--- config.mk ---
export PLATFORM = asap7
export DESIGN_NAME = sd_cmd_tx
export DESIGN_NICKNAME = d
export VERILOG_FILES = /design/src/rtl/sd_cmd_tx.sv
export SDC_FILE = /design/constraint.sdc
export NUM_CORES = 1
export LEC_CHECK = 0
export BUFFER_PORTS_ARGS = -buffer_cell BUFx2_ASAP7_75t_R
export CAP_MARGIN = 20
export CORE_ASPECT_RATIO = 1.1
export CORE_MARGIN = 3
export CORE_UTILIZATION = 58
export CORNER = TC
export CTS_CLUSTER_SIZE = 12
export DETAILED_ROUTE_END_ITERATION = 8
export HOLD_SLACK_MARGIN = 2.0
export PLACE_DENSITY = 0.91
export SLEW_MARGIN = 0
export SYNTH_ARGS = -nofsm -noshare
export SYNTH_HDL_FRONTEND = slang
export SYNTH_HIERARCHICAL = 1
export SYNTH_MINIMUM_KEEP_SIZE = 0
export SYNTH_SLANG_ARGS = --single-unit
--- constraint.sdc ---
# times in ps, capacitances in fF
create_clock -name CLK -period 502 [get_ports CLK]
set_input_delay 75.3 -clock CLK [delete_from_list [all_inputs] [get_ports CLK]]
set_output_delay 75.3 -clock CLK [all_outputs]
set_load 5 [all_outputs]
--- src/rtl/sd_cmd_tx.sv ---
// sd_cmd_tx -- SD CMD-line controller.
// Serializes one 48-bit command frame ({0,1,IDX,ARG,CRC7,1}) onto the CMD pad,
// optionally receives a 48-bit response (R1/R3/R7), then holds CMD released
// for NCC ticks before returning to idle. All bit activity is paced by TICK.
//
// Ports:
//   CLK, RST (async, active-high)   clock / reset
//   TICK                            one SD bit per strobe
//   REQ, IDX, ARG, RSP_EXP          command request (level); RSP_EXP sampled on accept
//   ACK, BUSY, DONE                 accept pulse, busy level, completion pulse
//   CMD_O, CMD_OE, CMD_I            CMD pad out / enable / synchronized in
//   RSP_IDX, RSP_ARG                received response index / payload
//   ERR_TO, ERR_CRC, ERR_END        response timeout / CRC mismatch / bad end bit
//
// Build option: define SD_CMD_RSP_CRC_EN to check the response CRC (ERR_CRC);
// otherwise ERR_CRC is tied 0 and the CRC generator is idle during receive.

// CRC7 generator (x^7 + x^3 + 1). EN shifts IN into the CRC; SH shifts the
// register left, injecting 1s, so CRC[6] walks out the checksum then the end bit.
module sd_crc7 (
   input  logic       CLK,
   input  logic       RST,
   input  logic       EN,
   input  logic       SH,
   input  logic       IN,
   output logic [6:0] CRC
);
   logic [6:0] crc_q, crc_d;
   logic       fb;

   always_comb begin
      fb    = IN ^ crc_q[6];
      crc_d = crc_q;
      if (SH)
         crc_d = {crc_q[5:0], 1'b1};
      else if (EN)
         crc_d = {crc_q[5:3], crc_q[2] ^ fb, crc_q[1:0], fb};
   end

   always_ff @(posedge CLK or posedge RST) begin
      if (RST) crc_q <= '0;
      else     crc_q <= crc_d;
   end

   assign CRC = crc_q;
endmodule

module sd_cmd_tx #(
   parameter int unsigned NCC         = 8,
   parameter int unsigned RSP_TIMEOUT = 64
) (
   input  logic        CLK,
   input  logic        RST,
   input  logic        TICK,
   input  logic        REQ,
   input  logic [5:0]  IDX,
   input  logic [31:0] ARG,
   input  logic        RSP_EXP,
   output logic        ACK,
   output logic        BUSY,
   output logic        CMD_O,
   output logic        CMD_OE,
   input  logic        CMD_I,
   output logic        DONE,
   output logic [5:0]  RSP_IDX,
   output logic [31:0] RSP_ARG,
   output logic        ERR_TO,
   output logic        ERR_CRC,
   output logic        ERR_END
);
   localparam int unsigned     TW       = $clog2(RSP_TIMEOUT + 1);
   localparam logic [5:0]      NCC_LAST = 6'(NCC - 1);
   localparam logic [TW-1:0]   TO_LAST  = TW'(RSP_TIMEOUT - 1);

   typedef enum logic [2:0] {
      S_IDLE, S_TX_DATA, S_TX_CRC, S_TX_END, S_TX_REL, S_RX_WAIT, S_RX, S_NCC
   } state_t;

   state_t        state_q, state_d;
   logic [39:0]   sr_q, sr_d;
   logic [5:0]    cnt_q, cnt_d;
   logic [TW-1:0] to_cnt_q, to_cnt_d;
   logic          rsp_exp_q, rsp_exp_d;
   logic          ack_q, ack_d;
   logic          busy_q, busy_d;
   logic          cmd_o_q, cmd_o_d;
   logic          cmd_oe_q, cmd_oe_d;
   logic          done_q, done_d;
   logic [5:0]    rsp_idx_q, rsp_idx_d;
   logic [31:0]   rsp_arg_q, rsp_arg_d;
   logic          err_to_q, err_to_d;
   logic          err_end_q, err_end_d;
   logic          crc_clr_q, crc_clr_d;
`ifdef SD_CMD_RSP_CRC_EN
   logic          err_crc_q, err_crc_d;
`endif

   logic          crc_en, crc_sh, crc_in;
   logic [6:0]    crc;
   logic [5:0]    rx_bit;

   sd_crc7 u_crc7 (
      .CLK (CLK),
      .RST (RST | crc_clr_q),
      .EN  (crc_en & TICK),
      .SH  (crc_sh & TICK),
      .IN  (crc_in),
      .CRC (crc)
   );

   always_comb begin
      state_d   = state_q;
      sr_d      = sr_q;
      cnt_d     = cnt_q;
      to_cnt_d  = to_cnt_q;
      rsp_exp_d = rsp_exp_q;
      ack_d     = 1'b0;
      busy_d    = busy_q;
      cmd_o_d   = cmd_o_q;
      cmd_oe_d  = cmd_oe_q;
      done_d    = 1'b0;
      rsp_idx_d = rsp_idx_q;
      rsp_arg_d = rsp_arg_q;
      err_to_d  = err_to_q;
      err_end_d = err_end_q;
      crc_clr_d = 1'b0;
`ifdef SD_CMD_RSP_CRC_EN
      err_crc_d = err_crc_q;
`endif
      crc_en    = 1'b0;
      crc_sh    = 1'b0;
      crc_in    = sr_q[39];
      // response bit number (46 down to 0) for the bit arriving this tick
      rx_bit    = 6'd46 - cnt_q;

      case (state_q)
         S_IDLE: if (REQ) begin
            ack_d     = 1'b1;
            busy_d    = 1'b1;
            sr_d      = {2'b01, IDX, ARG};
            rsp_exp_d = RSP_EXP;
            crc_clr_d = 1'b1;
            err_to_d  = 1'b0;
            err_end_d = 1'b0;
`ifdef SD_CMD_RSP_CRC_EN
            err_crc_d = 1'b0;
`endif
            cnt_d     = '0;
            state_d   = S_TX_DATA;
         end
         S_TX_DATA: if (TICK) begin
            cmd_oe_d = 1'b1;
            cmd_o_d  = sr_q[39];
            crc_en   = 1'b1;
            sr_d     = {sr_q[38:0], 1'b0};
            if (cnt_q == 6'd39) begin
               cnt_d   = '0;
               state_d = S_TX_CRC;
            end else
               cnt_d = cnt_q + 6'd1;
         end
         S_TX_CRC: if (TICK) begin
            cmd_o_d = crc[6];
            crc_sh  = 1'b1;
            if (cnt_q == 6'd6) begin
               cnt_d   = '0;
               state_d = S_TX_END;
            end else
               cnt_d = cnt_q + 6'd1;
         end
         // CRC[6] now holds the 1 injected by the first SH shift: the end bit
         S_TX_END: if (TICK) begin
            cmd_o_d = crc[6];
            state_d = S_TX_REL;
         end
         S_TX_REL: if (TICK) begin
            cmd_oe_d  = 1'b0;
            cmd_o_d   = 1'b1;
            crc_clr_d = 1'b1;
            cnt_d     = '0;
            to_cnt_d  = '0;
            state_d   = rsp_exp_q ? S_RX_WAIT : S_NCC;
         end
         S_RX_WAIT: begin
            crc_in = CMD_I;
            if (TICK) begin
               // a start bit on the expiry tick still wins over the timeout
               if (!CMD_I) begin
`ifdef SD_CMD_RSP_CRC_EN
                  crc_en = 1'b1;
`endif
                  cnt_d   = '0;
                  state_d = S_RX;
               end else if (to_cnt_q == TO_LAST) begin
                  err_to_d = 1'b1;
                  cnt_d    = '0;
                  state_d  = S_NCC;
               end else
                  to_cnt_d = to_cnt_q + 1'b1;
            end
         end
         S_RX: begin
            crc_in = CMD_I;
            if (TICK) begin
               if (rx_bit >= 6'd40 && rx_bit <= 6'd45)
                  rsp_idx_d = {rsp_idx_q[4:0], CMD_I};
               if (rx_bit >= 6'd8 && rx_bit <= 6'd39)
                  rsp_arg_d = {rsp_arg_q[30:0], CMD_I};
`ifdef SD_CMD_RSP_CRC_EN
               if (rx_bit >= 6'd8)
                  crc_en = 1'b1;
               // shift the computed CRC out bit by bit against the received field
               if (rx_bit >= 6'd1 && rx_bit <= 6'd7) begin
                  crc_sh = 1'b1;
                  if (CMD_I != crc[6])
                     err_crc_d = 1'b1;
               end
`endif
               if (rx_bit == 6'd0) begin
                  err_end_d = ~CMD_I;
                  cnt_d     = '0;
                  state_d   = S_NCC;
               end else
                  cnt_d = cnt_q + 6'd1;
            end
         end
         S_NCC: if (TICK) begin
            if (cnt_q == NCC_LAST) begin
               done_d  = 1'b1;
               busy_d  = 1'b0;
               cnt_d   = '0;
               state_d = S_IDLE;
            end else
               cnt_d = cnt_q + 6'd1;
         end
         default: state_d = S_IDLE;
      endcase
   end

   always_ff @(posedge CLK or posedge RST) begin
      if (RST) begin
         state_q   <= S_IDLE;
         sr_q      <= '0;
         cnt_q     <= '0;
         to_cnt_q  <= '0;
         rsp_exp_q <= 1'b0;
         ack_q     <= 1'b0;
         busy_q    <= 1'b0;
         cmd_o_q   <= 1'b1;
         cmd_oe_q  <= 1'b0;
         done_q    <= 1'b0;
         rsp_idx_q <= '0;
         rsp_arg_q <= '0;
         err_to_q  <= 1'b0;
         err_end_q <= 1'b0;
         crc_clr_q <= 1'b0;
`ifdef SD_CMD_RSP_CRC_EN
         err_crc_q <= 1'b0;
`endif
      end else begin
         state_q   <= state_d;
         sr_q      <= sr_d;
         cnt_q     <= cnt_d;
         to_cnt_q  <= to_cnt_d;
         rsp_exp_q <= rsp_exp_d;
         ack_q     <= ack_d;
         busy_q    <= busy_d;
         cmd_o_q   <= cmd_o_d;
         cmd_oe_q  <= cmd_oe_d;
         done_q    <= done_d;
         rsp_idx_q <= rsp_idx_d;
         rsp_arg_q <= rsp_arg_d;
         err_to_q  <= err_to_d;
         err_end_q <= err_end_d;
         crc_clr_q <= crc_clr_d;
`ifdef SD_CMD_RSP_CRC_EN
         err_crc_q <= err_crc_d;
`endif
      end
   end

   assign ACK     = ack_q;
   assign BUSY    = busy_q;
   assign CMD_O   = cmd_o_q;
   assign CMD_OE  = cmd_oe_q;
   assign DONE    = done_q;
   assign RSP_IDX = rsp_idx_q;
   assign RSP_ARG = rsp_arg_q;
   assign ERR_TO  = err_to_q;
   assign ERR_END = err_end_q;
`ifdef SD_CMD_RSP_CRC_EN
   assign ERR_CRC = err_crc_q;
`else
   assign ERR_CRC = 1'b0;
`endif
endmodule

--- asap7_excerpts/config.mk ---
# Some lines of asap7/config.mk
# The design's config.mk overrides what is set with ?=.
export DONT_USE_CELLS          = *x1p*_ASAP7* *xp*_ASAP7*
export DONT_USE_CELLS          += SDF* ICG*
export IO_PLACER_H             ?= M4
export IO_PLACER_V             ?= M5
export MIN_ROUTING_LAYER       ?= M2
export MIN_CLK_ROUTING_LAYER   ?= M4
export MAX_ROUTING_LAYER       ?= M7
--- asap7_excerpts/tech.lef ---
# Some lines of asap7/lef/asap7_tech_1x_201209.lef
LAYER M1
  TYPE ROUTING ;
  DIRECTION VERTICAL ;
  PITCH 0.036 ;
  WIDTH 0.018 ;
END M1
LAYER M2
  TYPE ROUTING ;
  DIRECTION HORIZONTAL ;
  WIDTH 0.018 ;
  PITCH 0.045 0.036 ;
END M2
LAYER M3
  TYPE ROUTING ;
  DIRECTION VERTICAL ;
  PITCH 0.036 ;
  WIDTH 0.018 ;
END M3
LAYER M4
  TYPE ROUTING ;
  DIRECTION HORIZONTAL ;
  PITCH 0.048 ;
  WIDTH 0.024 ;
END M4
LAYER M5
  TYPE ROUTING ;
  DIRECTION VERTICAL ;
  PITCH 0.048 ;
  WIDTH 0.024 ;
END M5
LAYER M6
  TYPE ROUTING ;
  DIRECTION HORIZONTAL ;
  PITCH 0.064 ;
  WIDTH 0.032 ;
END M6
LAYER M7
  TYPE ROUTING ;
  DIRECTION VERTICAL ;
  PITCH 0.064 ;
  WIDTH 0.032 ;
  TYPE ROUTING ;
  DIRECTION VERTICAL ;
END M7
# Some lines of asap7/lef/asap7sc7p5t_28_R_1x_220121a.lef
SITE asap7sc7p5t
  CLASS CORE ;
  SIZE 0.054 BY 0.270 ;
END asap7sc7p5t
--- asap7_excerpts/setRC.tcl ---
# Some lines of asap7/setRC.tcl
# Resistance in kohm and capacitance in fF, per um of wire. Final timing uses extracted values instead.
set_layer_rc -layer M2 -resistance 4.62311E-02 -capacitance 1.84542E-01
set_layer_rc -layer M3 -resistance 3.63251E-02 -capacitance 1.53955E-01
set_layer_rc -layer M4 -resistance 2.03083E-02 -capacitance 1.89434E-01
set_layer_rc -layer M5 -resistance 1.93005E-02 -capacitance 1.71593E-01
set_layer_rc -layer M6 -resistance 1.18619E-02 -capacitance 1.76146E-01
set_layer_rc -layer M7 -resistance 1.25311E-02 -capacitance 1.47030E-01
set_wire_rc -signal -resistance 3.23151E-02 -capacitance 1.73323E-01
set_wire_rc -clock -resistance 5.13971E-02 -capacitance 1.44549E-01
--- asap7_excerpts/cells.lib ---
/* Excerpt of the cell library that the flow read, with its values unchanged. It holds, for a
   selection of cell families, the type with the most total area after synthesis of run 1. Some
   cells of the worst setup path after synthesis of run 1 are included. Delay tables are given for
   some arcs of that path. Further tables are examples, with their first few index points only.
   Units and nominal conditions, the same in each file, are given once. Other cells, attributes and
   tables are omitted. */
/* asap7/lib/NLDM/asap7sc7p5t_AO_RVT_TT_nldm_211120.lib.gz */
library (asap7sc7p5t_AO_RVT_TT_nldm_211120) {
  delay_model : table_lookup;
  capacitive_load_unit (1,ff);
  leakage_power_unit : "1pW";
  time_unit : "1ps";
  voltage_unit : "1V";
  nom_temperature : 25;
  nom_voltage : 0.7;
  operating_conditions (PVT_0P7V_25C) {
    process : 1;
    temperature : 25;
    voltage : 0.7;
  }
  lu_table_template (delay_template_7x7_x1) {
    variable_1 : input_net_transition;
    variable_2 : total_output_net_capacitance;
  }
  cell (AO211x2_ASAP7_75t_R) {
    area : 0.23328;
    pin (Y) {
      direction : output;
      function : "(A1 * A2) + (B) + (C)";
      timing () {
        related_pin : "A1";
        timing_sense : positive_unate;
        timing_type : combinational;
        cell_fall (delay_template_7x7_x1) {
          index_1 ("5, 10, 20, 40, 80, 160, 320");
          index_2 ("1.44, 2.88, 5.76, 11.52, 23.04, 46.08, 92.16");
          values ( \
            "23.7788, 27.2255, 32.9409, 42.9891, 61.9963, 99.5143, 174.375", \
            "24.9629, 28.4209, 34.1323, 44.1878, 63.1957, 100.716, 175.574", \
            "27.0099, 30.4631, 36.1736, 46.2307, 65.2493, 102.771, 177.632", \
            "30.3337, 33.91, 39.7048, 49.8232, 68.849, 106.362, 181.217", \
            "35.0077, 38.69, 44.6261, 54.9652, 74.1812, 111.718, 186.579", \
            "41.1873, 45.1427, 51.4251, 61.9662, 81.3117, 119.027, 193.955", \
            "48.5918, 53.0516, 59.8895, 70.9255, 90.5734, 128.33, 203.349" \
          );
        }
      }
    }
    pin (A1) {
      direction : input;
      capacitance : 0.904652;
    }
    pin (A2) {
      direction : input;
      capacitance : 0.85239;
    }
    pin (B) {
      direction : input;
      capacitance : 0.820134;
    }
    pin (C) {
      direction : input;
      capacitance : 0.859869;
    }
  }
  cell (AOI21x1_ASAP7_75t_R) {
    area : 0.11664;
    leakage_power () {
      value : 126.959;
    }
    pin (Y) {
      direction : output;
      function : "(!A1 * !B) + (!A2 * !B)";
    }
    pin (A1) {
      direction : input;
      capacitance : 1.11252;
    }
    pin (A2) {
      direction : input;
      capacitance : 0.963289;
    }
    pin (B) {
      direction : input;
      capacitance : 1.13437;
    }
  }
}
/* asap7/lib/NLDM/asap7sc7p5t_OA_RVT_TT_nldm_211120.lib.gz */
library (asap7sc7p5t_OA_RVT_TT_nldm_211120) {
  cell (OA21x2_ASAP7_75t_R) {
    area : 0.10206;
    leakage_power () {
      value : 177.822;
    }
    pin (Y) {
      direction : output;
      function : "(A1 * B) + (A2 * B)";
    }
    pin (A1) {
      direction : input;
      capacitance : 0.554684;
    }
    pin (A2) {
      direction : input;
      capacitance : 0.584891;
    }
    pin (B) {
      direction : input;
      capacitance : 0.572654;
    }
  }
}
/* asap7/lib/NLDM/asap7sc7p5t_SEQ_RVT_TT_nldm_220123.lib */
library (asap7sc7p5t_SEQ_RVT_TT_nldm_220123) {
  power_lut_template (passive_power_template_7x1) {
    variable_1 : input_transition_time;
  }
  cell (DFFASRHQNx1_ASAP7_75t_R) {
    area : 0.37908;
    leakage_power () {
      value : 288.555;
    }
    pin (QN) {
      direction : output;
      function : "IQN";
    }
    pin (CLK) {
      direction : input;
      capacitance : 0.462899;
      internal_power () {
        when : "(!D * !RESETN * !SETN * !QN)";
        rise_power (passive_power_template_7x1) {
          index_1 ("5, 10, 20");
          values ( \
            "0.267014, 0.264108, 0.259228" \
          );
        }
      }
    }
    pin (D) {
      direction : input;
      capacitance : 0.561679;
    }
    pin (RESETN) {
      direction : input;
      capacitance : 0.73979;
    }
    pin (SETN) {
      direction : input;
      capacitance : 1.07945;
    }
    ff (IQN,IQNN) {
      clear : "!SETN";
      clocked_on : "CLK";
      next_state : "!D";
      preset : "!RESETN";
    }
  }
}
/* asap7/lib/NLDM/asap7sc7p5t_SIMPLE_RVT_TT_nldm_211120.lib.gz */
library (asap7sc7p5t_SIMPLE_RVT_TT_nldm_211120) {
  lu_table_template (delay_template_7x7_x1) {
    variable_1 : input_net_transition;
    variable_2 : total_output_net_capacitance;
  }
  cell (NAND2x1_ASAP7_75t_R) {
    area : 0.08748;
    leakage_power () {
      value : 91.2355;
    }
    pin (Y) {
      direction : output;
      function : "(!A) + (!B)";
    }
    pin (A) {
      direction : input;
      capacitance : 0.990183;
    }
    pin (B) {
      direction : input;
      capacitance : 0.990331;
    }
  }
  cell (OR3x1_ASAP7_75t_R) {
    area : 0.08748;
    leakage_power () {
      value : 98.7865;
    }
    pin (Y) {
      direction : output;
      function : "(A) + (B) + (C)";
      timing () {
        related_pin : "C";
        timing_sense : positive_unate;
        timing_type : combinational;
        cell_fall (delay_template_7x7_x1) {
          index_1 ("5, 10, 20, 40, 80, 160, 320");
          index_2 ("0.72, 1.44, 2.88, 5.76, 11.52, 23.04, 46.08");
          values ( \
            "27.9606, 31.5357, 37.4773, 47.77, 66.8839, 104.335, 178.991", \
            "29.074, 32.6708, 38.621, 48.8835, 68.0187, 105.477, 180.134", \
            "31.1625, 34.7543, 40.6799, 50.9759, 70.111, 107.56, 182.219", \
            "34.8504, 38.4776, 44.4442, 54.7112, 73.8859, 111.315, 185.969", \
            "40.131, 43.9123, 50.0861, 60.5315, 79.814, 117.305, 191.944", \
            "47.9471, 51.9898, 58.5046, 69.3361, 88.8213, 126.511, 201.259", \
            "60.1479, 64.6324, 71.6151, 82.9485, 102.859, 140.383, 215.225" \
          );
        }
      }
    }
    pin (A) {
      direction : input;
      capacitance : 0.591509;
    }
    pin (B) {
      direction : input;
      capacitance : 0.553062;
    }
    pin (C) {
      direction : input;
      capacitance : 0.553348;
    }
  }
}
== After elaboration in Yosys (flattened, before gate mapping) ==
Cells that the tools add are included.

* Bitwise operators: 6
* Eq/ne operators: 28
* $lt $le $gt $ge: 4
* Add/subtract/negate cells: 3
* Reduce and logical (&&, ||, !) cells: 27
* Multiplexer cells: 68

{| class="wikitable"
|+ Operator list
! cell !! number
|-
| $mux W40 || 2
|-
| $pmux W40 S2 || 1
|-
| $mux W6 || 13
|-
| $mux W3 || 14
|-
| $mux W7 || 6
|-
| $pmux W6 S7 || 1
|-
| $ne A2 B2 Y1 const B || 15
|-
| $pmux W3 S8 || 1
|-
| $mux W1 || 22
|-
| $pmux W7 S2 || 1
|-
| $reduce_bool A2 Y1 || 7
|-
| $reduce_and A13 Y1 || 1
|-
| $eq A3 B3 Y1 const B || 4
|-
| $eq A6 B3 Y1 const B || 2
|-
| $le A6 B6 Y1 const B || 2
|-
| $reduce_and A3 Y1 || 4
|-
| $reduce_and A4 Y1 || 3
|-
| $pmux W1 S2 || 5
|-
| $reduce_and A5 Y1 || 2
|-
| $reduce_and A9 Y1 || 1
|-
| $add A7 B1 Y7 const B || 1
|-
| $eq A7 B6 Y1 const B || 1
|-
| $reduce_bool A7 Y1 || 1
|-
| $add A6 B1 Y6 const B || 1
|-
| 20 further kinds || 25
|}

* Register bits: 110
* Logic and storage cells: 152
* Output and inout bits: 46
* Input port bits: 44

== Logic depth before layout (Yosys ltp) ==
Gate-level depths: netlist of run 1.

* Word-level depth: 7
* Gate-level depth with buffers: 9
* Depth with buffers taken out: 8

== By module ==
The synthesis of run 1 kept the hierarchy.

{| class="wikitable"
|+ By module, submodules not included
! module !! cells each !! area an instance (um^2) !! instances !! seq. area each (um^2)
|-
| sd_cmd_tx || 542 || 78.965 || 1 || 39.045
|-
| sd_crc7 || 41 || 5.468 || 1 || 2.654
|}

== Least setup slack after synthesis of run 1 ==
OpenSTA, ideal clock, no wires.

* Path kind: flip-flop to flip-flop
* From: register to_cnt_q[2]
* To: register state_q[2]
* Period minus slack after synthesis: 332.8 ps
* Slack: 169.2 ps
* Buffers on the path: 0
* Required time: 474.0 ps
* Library setup time: 28.0 ps
* Cell stages (with the launch flop): 7
* Arrival: 304.8 ps
* Path through: DFFASRHQNx1 -> OR5x1 -> OR3x1 -> AO211x2 -> OR4x1 -> OR3x1 -> XNOR2x1

* Cells in the longest elaborated chain, start to end: 3

{| class="wikitable"
|+ RTL lines
! what !! line !! source
|-
| start: declaration || 82 || <nowiki>logic [TW-1:0] to_cnt_q, to_cnt_d;</nowiki>
|-
| start signal: assignment || 264 || <nowiki>to_cnt_q <= to_cnt_d;</nowiki>
|-
| $eq A7 B6 Y1 || 194 || <nowiki>end else if (to_cnt_q == TO_LAST) begin</nowiki>
|-
| $ne A3 B3 Y1 (no source line) || - ||
|-
| $reduce_and A13 Y1 (no source line) || - ||
|-
| end signal: assignment || 261 || <nowiki>state_q <= state_d;</nowiki>
|-
| end: declaration || 79 || <nowiki>state_t state_q, state_d;</nowiki>
|}

Every way passes these cells.
A chain may end at the register's enable or synchronous reset.

== Worst setup path in the final report of run 1 ==
* From: register state_q[0]
* To: register sr_q[15]

* Cells in the longest elaborated chain, start to end: 3
* Elaborated cells on any way between the ends: 7
* Classes of those cells: eq/ne (3); mux (1); reduce/logical (3)

{| class="wikitable"
|+ RTL lines
! what !! line !! source
|-
| $eq A3 B1 Y1 / $logic_not A3 Y1 (equally long branches) || 136 || <nowiki>case (state_q)</nowiki>
|-
| $ne A2 B2 Y1 (no source line) / $reduce_bool A2 Y1 (equally long branches) || - ||
|-
| $reduce_and A3 Y1 (no source line) || - ||
|-
| end signal: assignment || 262 || <nowiki>sr_q <= sr_d;</nowiki>
|-
| end: declaration || 80 || <nowiki>logic [39:0] sr_q, sr_d;</nowiki>
|}

Several ways; a longest one is shown, not always the timed one.

== Use of the excerpt's cells after synthesis of run 1 ==
{| class="wikitable"
|+ Instances and area
! library cell !! number !! area of all instances (um^2)
|-
| DFFASRHQNx1 || 110 || 41.699
|-
| OA21x2 || 59 || 6.022
|-
| NAND2x1 || 65 || 5.686
|-
| AOI21x1 || 44 || 5.132
|-
| OR3x1 || 42 || 3.674
|-
| AO211x2 || 1 || 0.233
|-
| other types (31) || 262 || 21.987
|-
| all cells || 583 || 84.433
|}

== Worst setup path after synthesis of run 1, arc by arc ==
OpenSTA, ideal clock, no wires.

* Path kind: flip-flop to flip-flop
* Clock arrival at the launching flip-flop: 0.0 ps

{| class="wikitable"
|+ Arcs
! library cell !! timing arc !! transitions !! input slew (ps) !! fanout !! load (fF) !! cell delay (ps) !! output arrival (ps)
|-
| DFFASRHQNx1 || CLK to QN || rise to fall || 0.0 || 6 || 4.55 || 73.3 || 73.3
|-
| OR5x1 || C to Y || fall to fall || 48.8 || 3 || 2.06 || 59.2 || 132.4
|-
| OR3x1 || C to Y || fall to fall || 26.1 || 4 || 3.18 || 42.9 || 175.3
|-
| AO211x2 || A1 to Y || fall to fall || 28.2 || 3 || 2.49 || 30.9 || 206.3
|-
| OR4x1 || A to Y || fall to fall || 14.3 || 4 || 3.23 || 45.6 || 251.8
|-
| OR3x1 || C to Y || fall to fall || 31.0 || 2 || 2.08 || 39.4 || 291.3
|-
| XNOR2x1 || B to Y || fall to rise || 21.2 || 1 || 0.56 || 13.5 || 304.8
|}

* Arrival: 304.8 ps
* Required time: 474.0 ps
* Slack: 169.2 ps

==> results.sh, run 1 <==
export IMPL_outcome="finished clean"
export IMPL_p_leak_nw=68.5
export IMPL_min_path_type="primary input to register"
export IMPL_cts_setup_buffers=0
export IMPL_ctsResizeCount=0
export IMPL_worstPathRequired_ps=548
export IMPL_core_um2=139
export IMPL_grt_use_total=0.0642
export IMPL_p_per_area_nw_per_um2=11600
export IMPL_grt_pass1_vias=5490
export IMPL_grt_pass1_wl_um=2740
export IMPL_wl_m3_um=889
export IMPL_r2r_slack_ps=100
export IMPL_pin_count=90
export IMPL_period_needed_ps=402
export IMPL_finalWorstSetupSlack_ps=100
export IMPL_maxCapViolations=0
export IMPL_rows=45
export IMPL_drt_wl_total_um=1730
export IMPL_critPathTopFamily="compound AO/OA/AOI/OAI gates"
export IMPL_final_util=0.700
export IMPL_reg2regPathDepth=7
export IMPL_startpoint_type="register"
export IMPL_yosysWarningCount=33
export IMPL_die_w_um=17.5
export IMPL_drive_gt1_frac=0.310
export IMPL_worstHoldStart="RSP_EXP"
export IMPL_slew_headroom=0.335
export IMPL_final_cell_count_no_fill=847
export IMPL_cp_end_kind="register"
export IMPL_first_pass_iters=4
export IMPL_drv_slew=0
export IMPL_r2r_end="sr_q[15]"
export IMPL_rsz0062_at_grt="no"
export IMPL_tightest_slew_ps=213
export IMPL_tns_ps=0
export IMPL_htree_levels=3
export IMPL_vias=5980
export IMPL_crit_chain="BUFx3 > AND2x4 > NAND2x1 > INVx3 > AO21x1 > OA211x2 > AOI21x1"
export IMPL_period_share=0.800
export IMPL_holdPathEnd="rsp_exp_q"
export IMPL_clock_latency_ps=67
export IMPL_remaining_drc_errors=0
export IMPL_place_gp_congestion=0.544
export IMPL_fin_worst_skew_ps=4.73
export IMPL_synthToLayoutAreaGrowth_pct=15.9
export IMPL_syn_cell_area_um2=84.1
export IMPL_route_layer_m2_wl_um=566
export IMPL_post_dp_hpwl_um=1290
export IMPL_nets=797
export IMPL_place_ws_ps=114
export IMPL_fmax_ghz=2.49
export IMPL_r2r_start="state_q[0]"
export IMPL_worst_setup_path_type="register to register"
export IMPL_synth_area_per_cell_um2=0.145
export IMPL_crit_slowest_cell="AO21x1"
export IMPL_die_h_um=18.6
export IMPL_grt_max_degree=76
export IMPL_cpPeakStageDelay_ps=87
export IMPL_start_util=0.604
export IMPL_port_buffers=88
export IMPL_path_clk_slew_ps=29
export IMPL_fillers=713
export IMPL_worstPathArrival_ps=448
export IMPL_finalHoldViolCount=0
export IMPL_cts_buffers=9
export IMPL_gr_total_overflow=0
export IMPL_worst_path_max_fanout=39
export IMPL_drt_initial_drc_count=233
export IMPL_dpl_cell_count=832
export IMPL_clockBufferDepth=2
export IMPL_critPathBufInv=2
export IMPL_vdd_ir_drop_max_uv=3230
export IMPL_antenna_cells=0
export IMPL_m4WireLength_um=182
export IMPL_root_buffer="BUFx4"
export IMPL_routedWlPerCell_um=2.04
export IMPL_top_layer="M5"
export IMPL_setup_viol=0
export IMPL_netlist_instances=578
export IMPL_ctsHoldBuffers=0
export IMPL_viasPerCell=7.06
export IMPL_die_area_um2=326
export IMPL_holdPathStages=2
export IMPL_clock_sinks=110
export IMPL_cts_tree="built"
export IMPL_ant_nets=0
## flip-flops by register name, summed over array words and instances (netlist names), 3 cells and up
signal	flops
cnt_q	6
RSP_ARG	32
to_cnt_q	7
u_crc7/CRC	7
RSP_IDX	6
state_q	3
sr_q	40
## stage by stage
| step | hold WS, ps | total power [mW] | area [um2] |
|---|---|---|---|
| after floorplan | 53.5 | 0.918 | 88.8 |
| after global placement | 55.1 | 0.986 | 95.7 |
| after detailed placement | 57.1 | 1.00 | 95.7 |
| after CTS | 24.5 | 1.14 | 97.4 |
| after global routing | 21.6 | 1.17 | 97.4 |
| final | 27.3 | 1.13 | 97.4 |
## placed cells by master, fill, tap and decap left out, types with 2 or more instances in the layout
cell type    count
AND5x1           2
OA21x2          59
DFFASRHQNx1    110
AO32x1           2
AOI21x1         44
OR3x1           42
OR2x2            3
AND4x1           9
NOR3x1           2
BUFx10           2
NOR2x1          14
NAND2x1         65
INVx1           71
BUFx2           89
BUFx3            6
TIEHIx1        110
INVx3            3
BUFx4            9
AND3x1           7
AND2x2          12
AO21x1          16
OR4x1            7
BUFx6f           2
OAI22x1          2
OA211x2         42
OAI21x1         12
## metal layers
layer  vias to the layer above  GRT usage
M1                        2188          -
M2                        3282      0.132
M3                         435      0.133
M4                          75     0.0211
M5                           0     0.0269
M6                           0          0
M7                           -          0
## power by group
part / switching, mW / total (mW) / internal, mW / leakage, nW
registers: 0.0715 / 0.449 / 0.377 / 19.0
clock network: 0.0805 / 0.140 / 0.0595 / 2.17
logic: 0.320 / 0.544 / 0.224 / 47.3
## worst max path at each step
stage | start | end | slack (ps) | cells after the start
finish | state_q[0] | sr_q[15] | 100 | 7
global route | state_q[0] | sr_q[10] | 83 | 7
CTS | state_q[0] | sr_q[15] | 110 | 7
detailed placement | state_q[0] | sr_q[12] | 114 | 7
global placement | state_q[0] | sr_q[15] | 122 | 7
floorplan | RST | CMD_O | 29 | 1
## layout make-up
cell class,count,area (um2),share of cell area
clock buffers,13,1.57,0.0162
clock inverters,2,0.160,0.00165
inverters,73,3.25,0.0334
multi-input cells,352,36.0,0.370
flip-flops and latches,110,41.7,0.428
well taps,90,2.62,0.0269
tie cells,111,4.86,0.0498
repair buffers,96,7.23,0.0742
(Power assumes the default switching activity.)
==> run 2: changes to the inputs <==
ABC_AREA = 1   (was unset)
CORE_UTILIZATION = 53   (was 58)
PLACE_DENSITY = 0.87   (was 0.91)
clock period = 330 ps   (was 502 ps; I/O delays follow)
==> results.sh, run 2 <==
export IMPL_setup_viol=0
export IMPL_fmax_ghz=3.10
export IMPL_netlist_instances=652
export IMPL_nets=904
export IMPL_p_per_area_nw_per_um2=15300
export IMPL_rsz0062_at_grt="no"
export IMPL_startpoint_type="register"
export IMPL_yosysWarningCount=33
export IMPL_vias=5959
export IMPL_gr_total_overflow=0
export IMPL_drv_slew=0
export IMPL_period_needed_ps=323
export IMPL_clock_latency_ps=67
export IMPL_worstHoldStart="CMD_I"
export IMPL_grt_use_total=0.0555
export IMPL_p_leak_nw=81.6
export IMPL_worstPathArrival_ps=384
export IMPL_htree_levels=3
export IMPL_r2r_start="state_q[1]"
export IMPL_worst_path_max_fanout=75
export IMPL_tightest_slew_ps=170
export IMPL_worst_setup_path_type="register to register"
export IMPL_ant_nets=0
export IMPL_grt_pass1_wl_um=2680
export IMPL_wl_m3_um=872
export IMPL_grt_pass1_vias=5525
export IMPL_final_cell_mix="DFFASRHQNx1, TIEHIx1, NOR2x1"
export IMPL_holdPathStages=3
export IMPL_fin_worst_skew_ps=5.08
export IMPL_die_w_um=18.6
export IMPL_start_util=0.546
export IMPL_largest_reg_flops=40
export IMPL_core_um2=169
export IMPL_routedWlPerCell_um=1.75
export IMPL_clock_sinks=110
export IMPL_clockBufferDepth=2
export IMPL_period_share=0.979
export IMPL_synthToLayoutAreaGrowth_pct=17.0
export IMPL_min_path_type="primary input to register"
export IMPL_die_area_um2=369
export IMPL_finalHoldViolCount=0
export IMPL_viasPerCell=6.18
export IMPL_root_buffer="BUFx4"
export IMPL_cts_buffers=9
export IMPL_syn_cell_area_um2=92.4
export IMPL_critPathLaunch="state_q[1]"
export IMPL_post_dp_hpwl_um=1340
export IMPL_final_util=0.639
export IMPL_first_pass_iters=6
export IMPL_antenna_cells=0
export IMPL_finalPower_mw=1.65
export IMPL_cts_tree="built"
export IMPL_cp_end_kind="register"
export IMPL_drt_wl_total_um=1690
export IMPL_vdd_ir_drop_max_uv=4560
export IMPL_whs_ps=14.4
export IMPL_tns_ps=0
export IMPL_die_h_um=19.8
export IMPL_rows=50
export IMPL_port_buffers=88
export IMPL_largest_register="sr_q"
export IMPL_remaining_drc_errors=0
export IMPL_drt_initial_drc_count=112
export IMPL_maxCapViolations=0
export IMPL_place_gp_congestion=0.538
export IMPL_worstPathRequired_ps=390
export IMPL_path_clk_slew_ps=30
export IMPL_reg2regPathDepth=7
export IMPL_pin_count=90
export IMPL_slew_headroom=0.469
export IMPL_outcome="finished clean"
export IMPL_drive_gt1_frac=0.231
export IMPL_grt_max_degree=76
export IMPL_m4WireLength_um=106
export IMPL_synth_area_per_cell_um2=0.142
export IMPL_route_layer_m2_wl_um=587
-- run 2: final timing paths --
check / end / slack [ps]
max in group asynchronous: state_q[0] / 202
min: RSP_ARG[0] / 14
min in group asynchronous: RSP_ARG[25] / 21
max: sr_q[4] / 7
min reg2reg: RSP_ARG[24] / 55
max reg2reg: sr_q[4] / 7
-- run 2: report_power, final --
part	total (mW)	switching [mW]	internal [mW]
sequential	0.613	0.102	0.511
clock	0.210	0.124	0.0863
combinational	0.827	0.486	0.342
-- run 2: layout make-up --
type | instances | area (um2)
clock buffers | 14 | 1.55
clock inverters | 2 | 0.160
fillers | 882 | 61.0
inverters | 96 | 4.39
multi-input cells | 413 | 43.0
flip-flops and latches | 110 | 41.7
well taps | 100 | 2.92
tie cells | 111 | 4.86
repair buffers | 119 | 9.59
-- run 2: timing repair --
| action | in CTS | in global routing |
|---|---|---|
| resized for setup | 0 | 3 |
| hold buffers | 2 | 2 |
| setup endpoints to repair | 0 | 16 |
| endpoints found under the hold margin | 2 | 2 |
| setup buffers | 0 | 0 |
-- run 2: layer usage --
metal | GRT usage | vias to the layer above
M6 | 0 | 0
M1 | - | 2357
M7 | 0 | -
M3 | 0.118 | 244
M5 | 0.0265 | 4
M4 | 0.0135 | 102
M2 | 0.112 | 3252
-- run 2: worst max-delay path: stages, from the launching register on --
cell and delay [ps]:
DFFASRHQNx1 79, INVx3 27, NOR2x2 19, NAND2x2 25, BUFx6f 48, NOR2x1 27
AO21x1 27, AO21x1 22
-- run 2: stage by stage --
stage	instances	instance area (um2)	setup WS, ps
detailed placement	945	106	8.05
finish	965	108	6.92
CTS	963	108	5.41
global route	965	108	0.0691
global placement	945	106	15.3
floorplan	760	97.2	18.2
==> run 3: changes to the inputs <==
BUFFER_PORTS_ARGS = -buffer_cell BUFx4_ASAP7_75t_R   (was -buffer_cell BUFx2_ASAP7_75t_R)
==> results.sh, run 3 (synthesis gave the netlist of run 2 again) <==
export IMPL_post_dp_hpwl_um=1370
export IMPL_cpMostUsedCell="NOR2x1"
export IMPL_htree_levels=3
export IMPL_core_um2=169
export IMPL_port_buffers=88
export IMPL_period_share=0.969
export IMPL_path_clk_slew_ps=31
export IMPL_share_comb_of_total_power=0.501
export IMPL_root_buffer="BUFx4"
export IMPL_worstPathRequired_ps=385
export IMPL_cpPeakStageDelay_ps=73
export IMPL_vdd_ir_drop_max_uv=4890
export IMPL_die_area_um2=369
export IMPL_gr_total_overflow=0
export IMPL_clockBufferDepth=2
export IMPL_first_pass_iters=4
export IMPL_die_w_um=18.6
export IMPL_grt_use_total=0.0582
export IMPL_final_cell_count_no_fill=961
export IMPL_grt_max_degree=76
export IMPL_drt_initial_drc_count=146
export IMPL_switching_share=0.427
export IMPL_power_switching_uw=712
export IMPL_outcome="finished clean"
export IMPL_largest_register="sr_q"
export IMPL_crit_slowest_cell="DFFASRHQNx1"
export IMPL_drive_gt1_frac=0.225
export IMPL_pwr_share_seq=0.367
export IMPL_remaining_drc_errors=0
export IMPL_final_cell_mix="DFFASRHQNx1, TIEHIx1, BUFx4"
export IMPL_ant_nets=0
export IMPL_worst_setup_path_type="register to register"
export IMPL_grt_pass1_wl_um=2800
export IMPL_start_util=0.546
export IMPL_finalHoldViolCount=0
export IMPL_drv_slew=0
export IMPL_maxCapViolations=0
export IMPL_fmax_ghz=3.13
export IMPL_routedWlPerCell_um=1.81
export IMPL_place_gp_congestion=0.529
export IMPL_power_internal_uw=956
export IMPL_die_h_um=19.8
export IMPL_dpl_cell_count=940
export IMPL_crit_chain="NOR2x1 > NAND3x2 > NOR2x1 > NAND2x1 > NOR2x1 > AOI21x1 > AO21x1 > AND2x2"
export IMPL_min_path_type="primary input to register"
export IMPL_cp_end_kind="register"
export IMPL_finalPower_mw=1.67
export IMPL_slew_headroom=0.483
export IMPL_r2r_slack_ps=10
export IMPL_vias=6072
export IMPL_antenna_cells=0
export IMPL_tightest_slew_ps=165
export IMPL_period_needed_ps=320
export IMPL_clockPowerShare=0.132
export IMPL_startpoint_type="register"
export IMPL_clock_sinks=110
export IMPL_grt_pass1_vias=5602
export IMPL_viasPerCell=6.32
export IMPL_fin_worst_skew_ps=5.60
export IMPL_p_per_area_nw_per_um2=15100
export IMPL_clock_latency_ps=68
export IMPL_synthToLayoutAreaGrowth_pct=19.6
export IMPL_cts_tree="built"
export IMPL_rows=50
export IMPL_setup_viol=0
export IMPL_drt_wl_total_um=1740
export IMPL_largest_reg_flops=40
export IMPL_pin_count=90
export IMPL_worst_path_max_fanout=9
export IMPL_worstPathArrival_ps=375
export IMPL_nets=901
export IMPL_cts_buffers=9
export IMPL_p_leak_nw=87.9
==> run 3: layer usage <==
layer  routed length [um]  track usage  share of wire  vias up
M6                      0            0              0        0
M1                      -            -              -     2351
M2                    597        0.120           0.34     3311
M5                    143       0.0326          0.082       10
M3                    882        0.119           0.51      304
M7                      0            0              0        -
M4                    119       0.0118          0.068       96
==> run 3: path summary, 6_finish.rpt <==
path,start,cells past startpoint,end
setup / recovery,to_cnt_q[0],8,to_cnt_q[0]
hold / removal,REQ,2,ACK
setup reg to reg,to_cnt_q[0],8,to_cnt_q[0]
hold reg to reg,RSP_ARG[14],1,RSP_ARG[14]
max in group asynchronous,RST,4,sr_q[24]
min in group asynchronous,RST,3,sr_q[3]
==> run 3: what timing repair did <==
action | CTS | global route
hold endpoints to repair | 0 | 2
setup buffers | 0 | 4
hold buffers | 0 | 2
gates resized for setup | 0 | 1
setup endpoints to repair | 0 | 10
==> run 3: power groups by stage <==
stage	Clock [mW]	Sequential, mW	Combinational [mW]
after floorplan	0	0.614	0.746
after global placement	0	0.621	0.814
after detailed placement	0	0.623	0.825
after CTS	0.226	0.613	0.827
after global routing	0.238	0.619	0.880
final	0.221	0.612	0.835
==> run 3: critical path: cells and delay by family, from the launching register on <==
family             cells  cell delay, ps
AOI/OAI and AO/OA      2              73
DFF                    1              73
and+or+nand+nor        6             158
==> run 3: layout make-up <==
| type | count | area, um2 |
|---|---|---|
| fillers | 886 | 58.6 |
| flip-flops and latches | 110 | 41.7 |
| inverters | 96 | 4.39 |
| clock inverters | 3 | 0.481 |
| clock buffers | 12 | 1.53 |
| multi-input cells | 413 | 42.7 |
| repair buffers | 116 | 12.0 |
| tie cells | 111 | 4.86 |
| well taps | 100 | 2.92 |
==> run 3: metrics by stage <==
stage | setup slack (ps) | setup TNS (ps) | util | hold slack [ps] | instance area [um2]
final | 10.4 | 0 | 0.654 | 11.3 | 111
after global routing | -0.429 | -0.770 | 0.654 | 4.84 | 111
after CTS | 8.32 | 0 | 0.650 | 3.61 | 110
after detailed placement | 9.56 | 0 | 0.639 | 56.5 | 108
after global placement | 14.4 | 0 | 0.639 | 55.8 | 108
after floorplan | 18.2 | 0 | - | 54.4 | 97.2
